**src/rtl/seg_i2c_pkg.sv**
```systemverilog
// Shared types and constants for the 7-segment display I2C link.
// Both the display driver and the target side import the device address from here.
package seg_i2c_pkg;

    localparam int         NUM_DIGITS   = 4;
    localparam logic [6:0] SEG_DEV_ADDR = 7'h70;

    typedef enum logic [2:0] {
        ST_IDLE,
        ST_ADDR,
        ST_ADDR_ACK,
        ST_DATA,
        ST_DATA_ACK,
        ST_IGNORE
    } i2c_tgt_state_e;

endpackage

```
**src/rtl/seg_i2c_target_if.sv**
```systemverilog
// I2C bus lines as seen by the display target.
// The master side drives SCL/SDA, and the target side may only pull SDA low.
interface seg_i2c_target_if;

    logic scl_in;
    logic sda_in;
    logic sda_out;
    logic sda_out_en;

    modport master (output scl_in, output sda_in, input sda_out, input sda_out_en);
    modport slave  (input scl_in, input sda_in, output sda_out, output sda_out_en);

endinterface

```
**src/rtl/seg_i2c_target_line_sync.sv**
```systemverilog
// Synchronizer chain plus one history flop for a single bus line.
// It provides the clean level and one-cycle rise/fall strobes in the clk domain.
module i2c_line_sync #(
    parameter int STAGES = 2
) (
    input  logic clk,
    input  logic rst_n,
    input  logic sync_reset,
    input  logic line_in,
    output logic level,
    output logic rise,
    output logic fall
);

    logic [STAGES-1:0] sync_q;
    logic              hist_q;

    // An idle I2C line floats high, so reset to 1 to avoid phantom edges
    always_ff @(posedge clk or negedge rst_n) begin
        if (!rst_n) begin
            sync_q <= '1;
            hist_q <= 1'b1;
        end else if (sync_reset) begin
            sync_q <= '1;
            hist_q <= 1'b1;
        end else begin
            sync_q <= {sync_q[STAGES-2:0], line_in};
            hist_q <= sync_q[STAGES-1];
        end
    end

    assign level = sync_q[STAGES-1];
    assign rise  = level & ~hist_q;
    assign fall  = ~level & hist_q;

endmodule

```
**src/rtl/seg_i2c_target.sv**
```systemverilog
// I2C write-only target for the 7-segment controller.
// It captures four digit bytes and commits them on a STOP that ends a complete frame.
module seg_i2c_target
    import seg_i2c_pkg::*;
#(
    parameter logic [6:0] DEV_ADDR    = SEG_DEV_ADDR,
    parameter int         SYNC_STAGES = 2
) (
    input  logic            clk,
    input  logic            rst_n,
    input  logic            sync_reset,
    seg_i2c_target_if.slave bus,
    output logic [31:0]     digits_flat,
    output logic            frame_valid,
    output logic            frame_err,
    output logic            busy
);

    localparam logic [2:0] BYTE_FULL = 3'(NUM_DIGITS);

    logic scl_level, scl_rise, scl_fall;
    logic sda_level, sda_rise, sda_fall;
    logic start_det, stop_det;

    i2c_tgt_state_e               state_q, state_d;
    logic [2:0]                   bit_cnt_q, bit_cnt_d;
    logic [7:0]                   shift_q, shift_d;
    logic [7:0]                   byte_next;
    logic [2:0]                   byte_cnt_q, byte_cnt_d;
    logic                         overflow_q, overflow_d;
    logic [NUM_DIGITS-1:0][7:0]   staging_q, staging_d;
    logic [31:0]                  digits_q, digits_d;
    logic                         ack_q, ack_d;
    logic                         busy_q, busy_d;
    logic                         valid_q, valid_d;
    logic                         err_q, err_d;

    i2c_line_sync #(.STAGES(SYNC_STAGES)) u_scl_sync (
        .clk(clk), .rst_n(rst_n), .sync_reset(sync_reset), .line_in(bus.scl_in),
        .level(scl_level), .rise(scl_rise), .fall(scl_fall)
    );

    i2c_line_sync #(.STAGES(SYNC_STAGES)) u_sda_sync (
        .clk(clk), .rst_n(rst_n), .sync_reset(sync_reset), .line_in(bus.sda_in),
        .level(sda_level), .rise(sda_rise), .fall(sda_fall)
    );

    assign start_det = sda_fall & scl_level;
    assign stop_det  = sda_rise & scl_level;
    assign byte_next = {shift_q[6:0], sda_level};

    // START/STOP take priority over bit sampling in the same cycle
    always_comb begin
        state_d    = state_q;
        bit_cnt_d  = bit_cnt_q;
        shift_d    = shift_q;
        byte_cnt_d = byte_cnt_q;
        overflow_d = overflow_q;
        staging_d  = staging_q;
        digits_d   = digits_q;
        ack_d      = ack_q;
        busy_d     = busy_q;
        valid_d    = 1'b0;
        err_d      = 1'b0;

        if (start_det) begin
            err_d      = (state_q != ST_IDLE) && (byte_cnt_q != 3'd0);
            staging_d  = '0;
            byte_cnt_d = 3'd0;
            overflow_d = 1'b0;
            bit_cnt_d  = 3'd0;
            ack_d      = 1'b0;
            busy_d     = 1'b1;
            state_d    = ST_ADDR;
        end else if (stop_det) begin
            if (state_q != ST_IDLE) begin
                if (overflow_q || (byte_cnt_q != 3'd0 && byte_cnt_q != BYTE_FULL)) begin
                    err_d = 1'b1;
                end else if (byte_cnt_q == BYTE_FULL) begin
                    valid_d  = 1'b1;
                    digits_d = staging_q;
                end
                byte_cnt_d = 3'd0;
                overflow_d = 1'b0;
                bit_cnt_d  = 3'd0;
                ack_d      = 1'b0;
                busy_d     = 1'b0;
                state_d    = ST_IDLE;
            end
        end else begin
            case (state_q)
                ST_ADDR: begin
                    if (scl_rise) begin
                        shift_d   = byte_next;
                        bit_cnt_d = bit_cnt_q + 3'd1;
                        if (bit_cnt_q == 3'd7) begin
                            state_d = (byte_next == {DEV_ADDR, 1'b0}) ? ST_ADDR_ACK : ST_IGNORE;
                        end
                    end
                end
                // First SCL fall pulls SDA low, the next one ends the ACK clock
                ST_ADDR_ACK, ST_DATA_ACK: begin
                    if (scl_fall) begin
                        if (!ack_q) begin
                            ack_d = 1'b1;
                        end else begin
                            ack_d     = 1'b0;
                            bit_cnt_d = 3'd0;
                            state_d   = ST_DATA;
                        end
                    end
                end
                ST_DATA: begin
                    if (scl_rise) begin
                        shift_d   = byte_next;
                        bit_cnt_d = bit_cnt_q + 3'd1;
                        if (bit_cnt_q == 3'd7) begin
                            if (byte_cnt_q < BYTE_FULL) begin
                                staging_d[byte_cnt_q[1:0]] = byte_next;
                                byte_cnt_d = byte_cnt_q + 3'd1;
                                state_d    = ST_DATA_ACK;
                            end else begin
                                overflow_d = 1'b1;
                                state_d    = ST_IGNORE;
                            end
                        end
                    end
                end
                default: ;
            endcase
        end

        if (sync_reset) begin
            state_d    = ST_IDLE;
            bit_cnt_d  = 3'd0;
            shift_d    = 8'd0;
            byte_cnt_d = 3'd0;
            overflow_d = 1'b0;
            staging_d  = '0;
            digits_d   = 32'd0;
            ack_d      = 1'b0;
            busy_d     = 1'b0;
            valid_d    = 1'b0;
            err_d      = 1'b0;
        end
    end

    always_ff @(posedge clk or negedge rst_n) begin
        if (!rst_n) begin
            state_q    <= ST_IDLE;
            bit_cnt_q  <= 3'd0;
            shift_q    <= 8'd0;
            byte_cnt_q <= 3'd0;
            overflow_q <= 1'b0;
            staging_q  <= '0;
            digits_q   <= 32'd0;
            ack_q      <= 1'b0;
            busy_q     <= 1'b0;
            valid_q    <= 1'b0;
            err_q      <= 1'b0;
        end else begin
            state_q    <= state_d;
            bit_cnt_q  <= bit_cnt_d;
            shift_q    <= shift_d;
            byte_cnt_q <= byte_cnt_d;
            overflow_q <= overflow_d;
            staging_q  <= staging_d;
            digits_q   <= digits_d;
            ack_q      <= ack_d;
            busy_q     <= busy_d;
            valid_q    <= valid_d;
            err_q      <= err_d;
        end
    end

    assign bus.sda_out    = 1'b0;
    assign bus.sda_out_en = ack_q;
    assign digits_flat    = digits_q;
    assign frame_valid    = valid_q;
    assign frame_err      = err_q;
    assign busy           = busy_q;

endmodule

```
**src/flat_wrapper.sv**
```systemverilog
// flat-port wrapper written by rule: the top's interface ports become plain ports
module seg_i2c_target_flat import seg_i2c_pkg::*;
#(
    parameter logic [6:0] DEV_ADDR    = SEG_DEV_ADDR,
    parameter int         SYNC_STAGES = 2
)
  (clk, rst_n, sync_reset, digits_flat, frame_valid, frame_err, busy, bus_scl_in, bus_sda_in, bus_sda_out, bus_sda_out_en);
  seg_i2c_target_if bus_i ();
  input  logic clk;
  input  logic rst_n;
  input  logic sync_reset;
  output logic [31:0] digits_flat;
  output logic frame_valid;
  output logic frame_err;
  output logic busy;
  input wire logic [$bits(bus_i.scl_in)-1:0] bus_scl_in;
  input wire logic [$bits(bus_i.sda_in)-1:0] bus_sda_in;
  output wire logic [$bits(bus_i.sda_out)-1:0] bus_sda_out;
  output wire logic [$bits(bus_i.sda_out_en)-1:0] bus_sda_out_en;
  assign bus_i.scl_in = bus_scl_in;
  assign bus_i.sda_in = bus_sda_in;
  assign bus_sda_out = bus_i.sda_out;
  assign bus_sda_out_en = bus_i.sda_out_en;
  seg_i2c_target #(.DEV_ADDR(DEV_ADDR), .SYNC_STAGES(SYNC_STAGES)) u_core (.clk(clk), .rst_n(rst_n), .sync_reset(sync_reset), .bus(bus_i), .digits_flat(digits_flat), .frame_valid(frame_valid), .frame_err(frame_err), .busy(busy));
endmodule
```
**config.mk**
```make
export PLATFORM = asap7
export DESIGN_NAME = seg_i2c_target_flat
export DESIGN_NICKNAME = d
export VERILOG_FILES = /design/src/rtl/seg_i2c_pkg.sv /design/src/rtl/seg_i2c_target_if.sv /design/src/rtl/seg_i2c_target_line_sync.sv /design/src/rtl/seg_i2c_target.sv /design/src/flat_wrapper.sv
export SDC_FILE = /design/constraint.sdc
export NUM_CORES = 1
export LEC_CHECK = 0
export ABC_CLOCK_PERIOD_IN_PS = 610
export BUFFER_PORTS_ARGS = -buffer_cell BUFx2_ASAP7_75t_R
export CELL_PAD_IN_SITES_DETAIL_PLACEMENT = 2
export CELL_PAD_IN_SITES_GLOBAL_PLACEMENT = 2
export CORE_MARGIN = 1.2
export CORE_UTILIZATION = 25
export CORNER = BC
export DETAILED_ROUTE_END_ITERATION = 10
export PLACE_DENSITY_LB_ADDON = 0.1
export REMOVE_ABC_BUFFERS = 1
export SLEW_MARGIN = 20
export SYNTH_ARGS = -nofsm -noshare
export SYNTH_HDL_FRONTEND = slang
export SYNTH_SLANG_ARGS = --single-unit
```
**constraint.sdc**
```tcl
# times in ps, capacitances in fF
create_clock -name clk -period 610 [get_ports clk]
set_input_delay 61 -clock clk [delete_from_list [all_inputs] [get_ports clk]]
set_output_delay 61 -clock clk [all_outputs]
set_load 1 [all_outputs]
```
**asap7_excerpts/config.mk**
```make
# From asap7/config.mk (excerpt)
# A value set with ?= is a default, which the design's own settings replace.
export DONT_USE_CELLS          = *x1p*_ASAP7* *xp*_ASAP7*
export DONT_USE_CELLS          += SDF* ICG*
export IO_PLACER_H             ?= M4
export IO_PLACER_V             ?= M5
export PLACE_DENSITY ?= 0.60
export MIN_ROUTING_LAYER       ?= M2
export MIN_CLK_ROUTING_LAYER   ?= M4
export MAX_ROUTING_LAYER       ?= M7
```
**asap7_excerpts/tech.lef**
```lef
# From asap7/lef/asap7_tech_1x_201209.lef (excerpt)
LAYER M1
  TYPE ROUTING ;
  DIRECTION VERTICAL ;
  PITCH 0.036 ;
  WIDTH 0.018 ;
END M1
LAYER M2
  TYPE ROUTING ;
  DIRECTION HORIZONTAL ;
  WIDTH 0.018 ;
  PITCH 0.045 0.036 ;
END M2
LAYER M3
  TYPE ROUTING ;
  DIRECTION VERTICAL ;
  PITCH 0.036 ;
  WIDTH 0.018 ;
END M3
LAYER M4
  TYPE ROUTING ;
  DIRECTION HORIZONTAL ;
  PITCH 0.048 ;
  WIDTH 0.024 ;
END M4
LAYER M5
  TYPE ROUTING ;
  DIRECTION VERTICAL ;
  PITCH 0.048 ;
  WIDTH 0.024 ;
END M5
LAYER M6
  TYPE ROUTING ;
  DIRECTION HORIZONTAL ;
  PITCH 0.064 ;
  WIDTH 0.032 ;
END M6
LAYER M7
  TYPE ROUTING ;
  DIRECTION VERTICAL ;
  PITCH 0.064 ;
  WIDTH 0.032 ;
  TYPE ROUTING ;
  DIRECTION VERTICAL ;
END M7
# From asap7/lef/asap7sc7p5t_28_R_1x_220121a.lef (excerpt)
SITE asap7sc7p5t
  CLASS CORE ;
  SIZE 0.054 BY 0.270 ;
END asap7sc7p5t
```
**asap7_excerpts/setRC.tcl**
```tcl
# From asap7/setRC.tcl (excerpt)
# kohm/um and fF/um, for estimates until the routed wires are extracted.
set_layer_rc -layer M2 -resistance 4.62311E-02 -capacitance 1.84542E-01
set_layer_rc -layer M3 -resistance 3.63251E-02 -capacitance 1.53955E-01
set_layer_rc -layer M4 -resistance 2.03083E-02 -capacitance 1.89434E-01
set_layer_rc -layer M5 -resistance 1.93005E-02 -capacitance 1.71593E-01
set_layer_rc -layer M6 -resistance 1.18619E-02 -capacitance 1.76146E-01
set_layer_rc -layer M7 -resistance 1.25311E-02 -capacitance 1.47030E-01
set_wire_rc -signal -resistance 3.23151E-02 -capacitance 1.73323E-01
set_wire_rc -clock -resistance 5.13971E-02 -capacitance 1.44549E-01
```
**asap7_excerpts/cells.lib**
```liberty
/* Parts of the Liberty data used for synthesis and timing (excerpt, values as in the source). It
   holds, for a selection of cell families, the type with the most instances after synthesis (run
   1). Some cells of the worst setup path after layout (run 1) are included. Some of that path's
   arcs have their delay table, with only the index points near the path's slews and loads. Where
   several tables fit an arc's edges, the slowest sets its delay; tables that set no delay on this
   path are left out. Further tables are examples, with their first few index points only. All files
   have the units and conditions of the first. Other cells, attributes and tables are omitted. */
/* asap7/lib/NLDM/asap7sc7p5t_INVBUF_RVT_FF_nldm_220122.lib.gz */
library (asap7sc7p5t_INVBUF_RVT_FF_nldm_211120) {
  delay_model : table_lookup;
  capacitive_load_unit (1,ff);
  leakage_power_unit : "1pW";
  time_unit : "1ps";
  voltage_unit : "1V";
  nom_temperature : 0;
  nom_voltage : 0.77;
  operating_conditions (PVT_0P77V_0C) {
    process : 1;
    temperature : 0;
    voltage : 0.77;
  }
  cell (BUFx2_ASAP7_75t_R) {
    area : 0.0729;
    leakage_power () {
      value : 86.9786;
    }
    pin (Y) {
      direction : output;
      function : "A";
    }
    pin (A) {
      direction : input;
      capacitance : 0.577042;
      rise_capacitance : 0.577042;
      fall_capacitance : 0.576706;
    }
  }
  cell (INVx1_ASAP7_75t_R) {
    area : 0.04374;
    leakage_power () {
      value : 32.6162;
    }
    pin (Y) {
      direction : output;
      function : "!A";
    }
    pin (A) {
      direction : input;
      capacitance : 0.683716;
      rise_capacitance : 0.683678;
      fall_capacitance : 0.683716;
    }
  }
}
/* asap7/lib/NLDM/asap7sc7p5t_OA_RVT_FF_nldm_211120.lib.gz */
library (asap7sc7p5t_OA_RVT_FF_nldm_211120) {
  lu_table_template (delay_template_7x7_x1) {
    variable_1 : input_net_transition;
    variable_2 : total_output_net_capacitance;
  }
  cell (OAI22x1_ASAP7_75t_R) {
    area : 0.1458;
    leakage_power () {
      value : 120.078;
    }
    pin (Y) {
      direction : output;
      function : "(!A1 * !A2) + (!B1 * !B2)";
      timing () {
        related_pin : "A2";
        timing_sense : negative_unate;
        timing_type : combinational;
        when : "(!A1 * B1 * !B2)";
        cell_rise (delay_template_7x7_x1) {
          index_1 ("80, 160");
          index_2 ("0.72, 1.44, 2.88");
          values ( \
            "18.7911, 22.9793, 29.9468", \
            "25.7618, 30.9559, 39.7379" \
          );
        }
      }
    }
    pin (A1) {
      direction : input;
      capacitance : 1.19764;
      rise_capacitance : 1.18129;
      fall_capacitance : 1.19764;
    }
    pin (A2) {
      direction : input;
      capacitance : 1.33519;
      rise_capacitance : 1.33519;
      fall_capacitance : 1.33423;
    }
    pin (B1) {
      direction : input;
      capacitance : 1.10439;
      rise_capacitance : 1.10301;
      fall_capacitance : 1.10439;
    }
    pin (B2) {
      direction : input;
      capacitance : 1.24926;
      rise_capacitance : 1.24926;
      fall_capacitance : 1.23281;
    }
  }
}
/* asap7/lib/NLDM/asap7sc7p5t_SIMPLE_RVT_FF_nldm_211120.lib.gz */
library (asap7sc7p5t_SIMPLE_RVT_FF_nldm_250407) {
  lu_table_template (delay_template_7x7) {
    variable_1 : input_net_transition;
    variable_2 : total_output_net_capacitance;
  }
  cell (AND3x2_ASAP7_75t_R) {
    area : 0.10206;
    pin (Y) {
      direction : output;
      function : "(A * B * C)";
      timing () {
        related_pin : "A";
        timing_sense : positive_unate;
        timing_type : combinational;
        cell_fall (delay_template_7x7) {
          index_1 ("40, 80");
          index_2 ("1.44, 2.88");
          values ( \
            "20.6842, 22.9385", \
            "26.1543, 28.5673" \
          );
        }
      }
    }
    pin (A) {
      direction : input;
      capacitance : 0.654126;
      rise_capacitance : 0.653265;
      fall_capacitance : 0.654126;
    }
    pin (B) {
      direction : input;
      capacitance : 0.612335;
      rise_capacitance : 0.612335;
      fall_capacitance : 0.60135;
    }
    pin (C) {
      direction : input;
      capacitance : 0.645518;
      rise_capacitance : 0.645518;
      fall_capacitance : 0.633676;
    }
  }
  cell (NAND2x1_ASAP7_75t_R) {
    area : 0.08748;
    cell_leakage_power : 73.0228;
    leakage_power () {
      value : 73.0228;
    }
    pin (Y) {
      direction : output;
      function : "(!A) + (!B)";
    }
    pin (A) {
      direction : input;
      capacitance : 1.07898;
      rise_capacitance : 1.07898;
      fall_capacitance : 1.04531;
    }
    pin (B) {
      direction : input;
      capacitance : 1.08055;
      rise_capacitance : 1.07894;
      fall_capacitance : 1.08055;
    }
  }
  cell (OR2x2_ASAP7_75t_R) {
    area : 0.08748;
    pin (Y) {
      direction : output;
      function : "(A) + (B)";
      timing () {
        related_pin : "B";
        timing_sense : positive_unate;
        timing_type : combinational;
        cell_fall (delay_template_7x7) {
          index_1 ("10, 20, 40");
          index_2 ("46.08, 92.16");
          values ( \
            "71.9987, 125.53", \
            "75.0262, 128.562", \
            "79.912, 133.431" \
          );
        }
      }
    }
    pin (A) {
      direction : input;
      capacitance : 0.574119;
      rise_capacitance : 0.561511;
      fall_capacitance : 0.574119;
    }
    pin (B) {
      direction : input;
      capacitance : 0.572042;
      rise_capacitance : 0.572042;
      fall_capacitance : 0.571471;
    }
  }
}
/* asap7/lib/NLDM/asap7sc7p5t_SEQ_RVT_FF_nldm_220123.lib */
library (asap7sc7p5t_SEQ_RVT_FF_nldm_220123) {
  lu_table_template (delay_template_7x7) {
    variable_1 : input_net_transition;
    variable_2 : total_output_net_capacitance;
  }
  power_lut_template (passive_power_template_7x1) {
    variable_1 : input_transition_time;
  }
  cell (DFFASRHQNx1_ASAP7_75t_R) {
    area : 0.37908;
    leakage_power () {
      value : 190.671;
    }
    pin (QN) {
      direction : output;
      function : "IQN";
      timing () {
        related_pin : "CLK";
        timing_sense : non_unate;
        timing_type : rising_edge;
        cell_fall (delay_template_7x7) {
          index_1 ("20, 40");
          index_2 ("2.88, 5.76, 11.52");
          values ( \
            "51.0991, 60.73, 76.2625", \
            "55.2367, 64.8754, 80.4174" \
          );
        }
      }
    }
    pin (CLK) {
      direction : input;
      capacitance : 0.503152;
      rise_capacitance : 0.503152;
      fall_capacitance : 0.502958;
      internal_power () {
        when : "(!D * !RESETN * !SETN * !QN)";
        rise_power (passive_power_template_7x1) {
          index_1 ("5, 10, 20");
          values ( \
            "0.3345, 0.32966, 0.324972" \
          );
        }
      }
    }
    pin (D) {
      direction : input;
      capacitance : 0.623429;
      rise_capacitance : 0.623429;
      fall_capacitance : 0.620511;
    }
    pin (RESETN) {
      direction : input;
      capacitance : 0.802909;
      rise_capacitance : 0.802909;
      fall_capacitance : 0.800303;
    }
    pin (SETN) {
      direction : input;
      capacitance : 1.16446;
      rise_capacitance : 1.16211;
      fall_capacitance : 1.16446;
    }
    ff (IQN,IQNN) {
      clear : "!SETN";
      clocked_on : "CLK";
      next_state : "!D";
      preset : "!RESETN";
    }
  }
}
```
Use of the excerpt's cells after synthesis (run 1)
{ "synth_cells_by_type": {"columns": ["lib_cell", "count", "area_um2"], "rows": [
  ["DFFASRHQNx1", 91, 34.496],
  ["OAI22x1", 70, 10.206],
  ["INVx1", 53, 2.318],
  ["BUFx2", 18, 1.312],
  ["NAND2x1", 16, 1.400],
  ["OR2x2", 6, 0.525],
  ["AND3x2", 1, 0.102],
  ["other types (26)", 95, 10.906],
  ["all cells", 350, 61.265]
]} }

Cell delays on the worst setup path of the routed design (run 1)
Extracted parasitics: loads include the wires, and delays are computed at the effective capacitance, not at the whole load.
{ "layout_launch": {"path_kind": "flip-flop to flip-flop", "launch_clock_arrival_ps": 49.6} }
{ "layout_arcs": {"columns": ["lib_cell", "arc", "edge_in_out", "wire_delay_in_ps", "input_transition_ps", "fanout", "load_fF", "arc_delay_ps", "out_arrival_ps"], "rows": [
  ["DFFASRHQNx1", "CLK to QN", "rise to fall", 0.0, 22.0, 9, 8.37, 67.9, 117.5],
  ["AND3x2", "A to Y", "fall to fall", 0.4, 55.2, 3, 2.80, 24.8, 142.8],
  ["OR4x1", "D to Y", "fall to fall", 0.2, 11.3, 2, 1.38, 29.1, 172.1],
  ["OR4x1", "D to Y", "fall to fall", 0.1, 14.3, 2, 1.82, 31.0, 203.2],
  ["OR2x2", "B to Y", "fall to fall", 0.1, 16.5, 33, 50.69, 71.3, 274.6],
  ["OAI22x1", "A2 to Y", "fall to rise", 17.5, 152.0, 1, 0.77, 25.4, 317.5]
]} }
{ "layout_capture": {"arrival_ps": 317.5, "required_time_ps": 644.5, "slack_ps": 327.0} }

==> results of run 1 <==
-- per-layer routing --
layer  global-route usage  share of wire
M4                 0.0121          0.033
M5                 0.0162          0.024
M3                  0.101           0.50
M2                  0.119           0.44
M6                      0              0
M7                      0              0
-- logic make-up after synthesis --
kind of cell,count (synthesis),share of synthesized area
compound gates,107,0.234
simple gates,59,0.0902
xor+xnor,3,0.00785
other cells,2,0.00143
flops,91,0.563
buf+inv,88,0.104
-- through the flow --
step	utilization	cells
floorplan	-	405
global placement	0.281	561
detailed placement	0.281	561
CTS	0.289	577
global route	0.289	577
finish	0.289	577
-- layout by cell type, fill, tap and decap left out, types with 7 or more instances in the layout --
cell type	n
OAI22x1	70
INVx1	53
OA21x2	10
BUFx2	40
BUFx4	9
DFFASRHQNx1	91
TIEHIx1	91
OR3x1	7
NAND2x1	16
-- sequential cells by signal, summed over array words and instances, names as in the netlist, 2 cells and up --
signal / count
u_core.shift_q: 7
u_core.digits_flat: 32
u_core.u_sda_sync.sync_q: 2
u_core.bit_cnt_q: 3
u_core.staging_q: 32
u_core.byte_cnt_q: 3
u_core.state_q: 3
u_core.u_scl_sync.sync_q: 2
-- critical path, cell delays in order, from the launching register on --
cell         delay (ps)
DFFASRHQNx1          68
AND3x2               25
OR4x1                29
OR4x1                31
OR2x2                71
OAI22x1              25
-- synthesized netlist by cell type (6+ instances only) --
cell type / instances / share of area
AND4x1: 6 / 0.010
AO21x1: 6 / 0.0086
AO32x1: 6 / 0.011
AOI21x1: 6 / 0.011
BUFx2: 18 / 0.021
DFFASRHQNx1: 91 / 0.56
INVx1: 53 / 0.038
NAND2x1: 16 / 0.023
NOR2x1: 6 / 0.0086
OA21x2: 10 / 0.017
OAI22x1: 70 / 0.17
OR2x2: 6 / 0.0086
OR3x1: 7 / 0.010
-- layout make-up --
class / count / area (um^2)
clock buffers: 10 / 1.09
clock inverters: 6 / 0.802
fillers: 1210 / 171
inverters: 53 / 2.32
multi-input cells: 169 / 20.3
flip-flops and latches: 91 / 34.5
well taps: 114 / 3.32
tie cells: 92 / 4.02
repair buffers: 42 / 3.09
-- power breakdown --
| group | leakage [uW] | internal [uW] | total (uW) | switching [uW] |
|---|---|---|---|---|
| Clock | 0.00130 | 50.6 | 137 | 86.7 |
| Sequential | 0.00926 | 137 | 150 | 13.3 |
| Combinational | 0.0140 | 31.0 | 77.0 | 46.0 |
| Total | 0.0245 | 218 | 364 | 146 |
-- path summary, 6_finish.rpt --
check | start | slack, ps | to
max in group asynchronous | rst_n | 480 | u_core.digits_flat[24]$_DFFE_PN0P_
setup reg to reg | u_core.state_q[2]$_DFFE_PN0P_ | 327 | u_core.digits_flat[26]$_DFFE_PN0P_
hold / removal | rst_n | 18 | u_core.digits_flat[20]$_DFFE_PN0P_
hold reg to reg | u_core.u_scl_sync.sync_q[0]$_DFF_PN1_ | 30 | u_core.u_scl_sync.sync_q[1]$_DFF_PN1_
min in group clk | bus_sda_in | 23 | u_core.u_sda_sync.sync_q[0]$_DFF_PN1_
setup / recovery | u_core.state_q[2]$_DFFE_PN0P_ | 327 | u_core.digits_flat[26]$_DFFE_PN0P_
==> impl_metrics.env, run 1 <==
export IMPL_ys_types=33
export IMPL_crit_fanout=33
export IMPL_grt_ovfl_total=0
export IMPL_cts_htree_levels=3
export IMPL_die_h_um=18.1
export IMPL_drt_pass1_iterations=2
export IMPL_yosys_warnings=1
export IMPL_avgSynthCellArea_um2=0.175
export IMPL_nets=463
export IMPL_powerDensity_nw_per_um2=5240
export IMPL_groute_usage_overall=0.0507
export IMPL_drtAntennaViolNets=0
export IMPL_syn_area_um2=61.3
export IMPL_wl_m2_um=584
export IMPL_post_cts_setup_buffers=0
export IMPL_cts_buffer_depth=2
export IMPL_drive_above_1_share=0.190
export IMPL_cts_root_buf="BUFx4"
export IMPL_routabilityCongestion=0.503
export IMPL_timing_setup_tns_ps=0
export IMPL_hold_path_class="in -> async"
export IMPL_start_util=0.255
export IMPL_min_period_over_period=0.464
export IMPL_fin_ws_ps=327
export IMPL_dr_wl_m4_um=44
export IMPL_finalSetupViolCount=0
export IMPL_routed_via_density=6.42
export IMPL_dr_wl_m3_um=653
export IMPL_portBuffers=40
export IMPL_total_power_uw=364
export IMPL_async_reset_ff_frac=1.00
export IMPL_drtIter0Drc=117
export IMPL_fin_crit_ps=283
export IMPL_die_area_um2=326
export IMPL_numCtsBuffers=9
export IMPL_ioPinCount=42
export IMPL_ys_flop_type="DFFASRHQNx1"
export IMPL_cts_tree="built"
export IMPL_cap_violations=0
export IMPL_n_antenna_cell=0
export IMPL_wl_per_cell_um=2.28
export IMPL_pre_cts_ws_ps=333
export IMPL_p_leak_uw=0.0245
export IMPL_finalHoldViolations=0
export IMPL_row_count=57
export IMPL_critPathCaptureType="flip-flop"
export IMPL_tightest_slew_ps=176
export IMPL_drv_slew=0
export IMPL_status="finished, final reports clean"
export IMPL_skew_ps=3.69
export IMPL_die_w_um=18.1
export IMPL_crit_arrival_ps=318
export IMPL_finalHoldWorstSlack_ps=18.3
export IMPL_clock_sinks=91
export IMPL_rsz0062_at_grt="false"
export IMPL_dp_hpwl_um=915
export IMPL_core_area_um2=240
export IMPL_first_global_vias=3550
export IMPL_design_area_um2=69.5
export IMPL_syn_inst=350
export IMPL_cts_resized_gates=0
export IMPL_yosysSeqAreaShare=0.563
export IMPL_crit_path_start_kind="flip-flop"
export IMPL_grt_first_pass_wirelength_um=2040
export IMPL_worst_ep_required_time_ps=645
export IMPL_dpl_cell_area_um2=67.6
export IMPL_drt_wl_total_um=1310
export IMPL_grt_max_degree=59
export IMPL_clock_fmax_ghz=3.53
export IMPL_worstSetupPathType="reg -> reg"
export IMPL_postCtsHoldBufs=0
export IMPL_route_detailed_drc=0
export IMPL_slew_headroom=0.451
export IMPL_ys_seq_elements=91
export IMPL_insertion_delay_ps=50
export IMPL_reg2reg_depth=5
export IMPL_path_clk_slew_ps=26
export IMPL_max_vdd_ir_drop_v=0.000959
export IMPL_dr_total_vias=3704
export IMPL_synthToLayoutAreaGrowth_pct=13.4
Note: power is estimated with default switching activity, not from simulation.
==> run 2, diff against run 1 <==
--- a/config.mk
+++ b/config.mk
@@ -5,7 +5,7 @@
 export SDC_FILE = /design/constraint.sdc
 export NUM_CORES = 1
 export LEC_CHECK = 0
-export ABC_CLOCK_PERIOD_IN_PS = 610
+export ABC_CLOCK_PERIOD_IN_PS = 260
 export BUFFER_PORTS_ARGS = -buffer_cell BUFx2_ASAP7_75t_R
 export CELL_PAD_IN_SITES_DETAIL_PLACEMENT = 2
 export CELL_PAD_IN_SITES_GLOBAL_PLACEMENT = 2
==> constraint.sdc (replaced) <==
# times in ps, capacitances in fF
create_clock -name clk -period 260 [get_ports clk]
set_input_delay 26 -clock clk [delete_from_list [all_inputs] [get_ports clk]]
set_output_delay 26 -clock clk [all_outputs]
set_load 1 [all_outputs]
==> run 2 against run 1 <==
  * Sequential power rose by 120%
  * Flip-flop and latch count did not move
  * Clock power rose by 130%
  * Routed wire length rose by 2.8%
  * Hold slack got worse by 11 ps
  * Die area did not move
  * Register-to-register slack got worse by 310 ps
  * Utilization rose by 0.98 points
  * Count of clock-buffer cells in the layout did not move
==> impl_metrics.env, run 2 (synthesized netlist as in run 1, its figures left out) <==
export IMPL_p_leak_uw=0.0274
export IMPL_dr_total_vias=3863
export IMPL_routed_via_density=6.43
export IMPL_crit_slowest_cell="DFFASRHQNx1"
export IMPL_skew_ps=3.68
export IMPL_worstSetupPathType="reg -> reg"
export IMPL_powerDensity_nw_per_um2=12100
export IMPL_route_detailed_drc=0
export IMPL_swShare=0.405
export IMPL_drtIter0Drc=94
export IMPL_path_clk_slew_ps=23
export IMPL_critical_path_max_stage_delay_ps=64
export IMPL_combPwrFrac=0.255
export IMPL_insertion_delay_ps=50
export IMPL_postCtsHoldBufs=8
export IMPL_multi_input_area_um2=20.3
export IMPL_cap_violations=0
export IMPL_timing_setup_tns_ps=0
export IMPL_rsz0062_at_grt="false"
export IMPL_total_power_uw=867
export IMPL_dp_hpwl_um=979
export IMPL_instances_no_fill=601
export IMPL_tightest_slew_ps=138
export IMPL_n_antenna_cell=0
export IMPL_grt_max_degree=63
export IMPL_status="finished, final reports clean"
export IMPL_grt_ovfl_total=0
export IMPL_finalSetupViolCount=0
export IMPL_start_util=0.255
export IMPL_drive_above_1_share=0.230
export IMPL_die_area_um2=326
export IMPL_clock_fmax_ghz=4.12
export IMPL_numCtsBuffers=9
export IMPL_fin_ws_ps=17.2
export IMPL_grt_first_pass_wirelength_um=2120
export IMPL_drt_wl_total_um=1350
export IMPL_die_h_um=18.1
export IMPL_layout_common_cells="DFFASRHQNx1, TIEHIx1, OAI22x1"
export IMPL_crit_reg2reg_launch="u_core.u_scl_sync.sync_q[1]$_DFF_PN1_"
export IMPL_row_count=57
export IMPL_nFillCells=1251
export IMPL_max_vdd_ir_drop_v=0.00265
export IMPL_drt_pass1_iterations=3
export IMPL_cts_buffer_depth=2
export IMPL_path_cells="INVx1, AND4x1, NAND2x1, OR3x1, OAI22x1"
export IMPL_hold_path_class="in -> async"
export IMPL_fin_crit_ps=243
export IMPL_post_cts_setup_buffers=0
export IMPL_wl_per_cell_um=2.25
export IMPL_crit_arrival_ps=278
export IMPL_routabilityCongestion=0.528
export IMPL_slew_headroom=0.568
export IMPL_portBuffers=40
export IMPL_worst_ep_required_time_ps=295
export IMPL_clock_sinks=91
export IMPL_crit_path_start_kind="flip-flop"
export IMPL_core_area_um2=240
export IMPL_nets=487
export IMPL_synthToLayoutAreaGrowth_pct=17.3
export IMPL_pre_cts_ws_ps=23.5
export IMPL_die_w_um=18.1
export IMPL_ioPinCount=42
export IMPL_p_sw_uw=351
export IMPL_pwr_share_clk=0.361
export IMPL_critPathCaptureType="flip-flop"
export IMPL_groute_usage_overall=0.0523
export IMPL_dp_cells=576
export IMPL_cts_tree="built"
export IMPL_min_period_over_period=0.934
export IMPL_first_global_vias=3684
export IMPL_drv_slew=0
export IMPL_cts_resized_gates=0
export IMPL_cts_htree_levels=3
export IMPL_cts_root_buf="BUFx4"
export IMPL_crit_fanout=9
export IMPL_startpoint="u_core.u_scl_sync.sync_q[1]$_DFF_PN1_"
export IMPL_finalHoldViolations=0
export IMPL_drtAntennaViolNets=0
export IMPL_p_seq_frac=0.384
export IMPL_seqCellArea_um2=34.5
export IMPL_post_route_util=0.299
export IMPL_intPower_uw=516
==> run 2: cell count changes in the layout (fill, tap and decap cells not counted), sizes merged <==
cell | before | now
BUF | 52 | 76
==> run 2: layer usage <==
metal,track usage,wire (um),vias to the layer above
M7,0,0,-
M1,-,-,1373
M5,0.0157,32,0
M6,0,0,0
M3,0.105,666,101
M4,0.0122,49,30
M2,0.123,602,2359
==> run 2: layout make-up <==
cell class	instances	share of cell area
inverter	53	0.0323
tie	92	0.0560
clock buffer	10	0.0138
sequential	91	0.480
tap	114	0.0463
clock inverter	6	0.0114
timing repair buffer	66	0.0769
multi-input combinational	169	0.283
==> run 2: critical path: cells and delay by family (launching register included) <==
family / cells / cell delay, ps
AND/OR/NAND/NOR: 3 / 113
AO/OA/AOI/OAI: 1 / 18
flip-flops: 1 / 64
buffers and inverters: 1 / 28
==> run 2: stage by stage <==
| step | instance area, um^2 | hold WS, ps |
|---|---|---|
| after floorplan | 61.2 | 0.208 |
| after global placement | 69.4 | 32.9 |
| after detailed placement | 69.4 | 32.9 |
| after CTS | 71.8 | 0.316 |
| after global routing | 71.8 | 6.92 |
| final | 71.8 | 6.88 |
==> run 2: path summary, 6_finish.rpt <==
check / endpoint / slack (ps) / cells past startpoint
min reg2reg: u_core.u_sda_sync.sync_q[1]$_DFF_PN1_ / 32 / 1
max: u_core.staging_q[9]$_DFFE_PN0P_ / 17 / 5
min: u_core.digits_flat[18]$_DFFE_PN0P_ / 7 / 3
max reg2reg: u_core.staging_q[9]$_DFFE_PN0P_ / 17 / 5
max in group asynchronous: u_core.digits_flat[12]$_DFFE_PN0P_ / 153 / 4
min in group clk: u_core.u_scl_sync.sync_q[0]$_DFF_PN1_ / 10 / 4
==> run 2: power by group through the flow <==
stage	sequential (uW)	combinational (uW)	clock (uW)
final	333	221	313
after detailed placement	344	219	0
after CTS	333	222	323
after floorplan	359	149	0
after global routing	334	232	339
after global placement	343	219	0
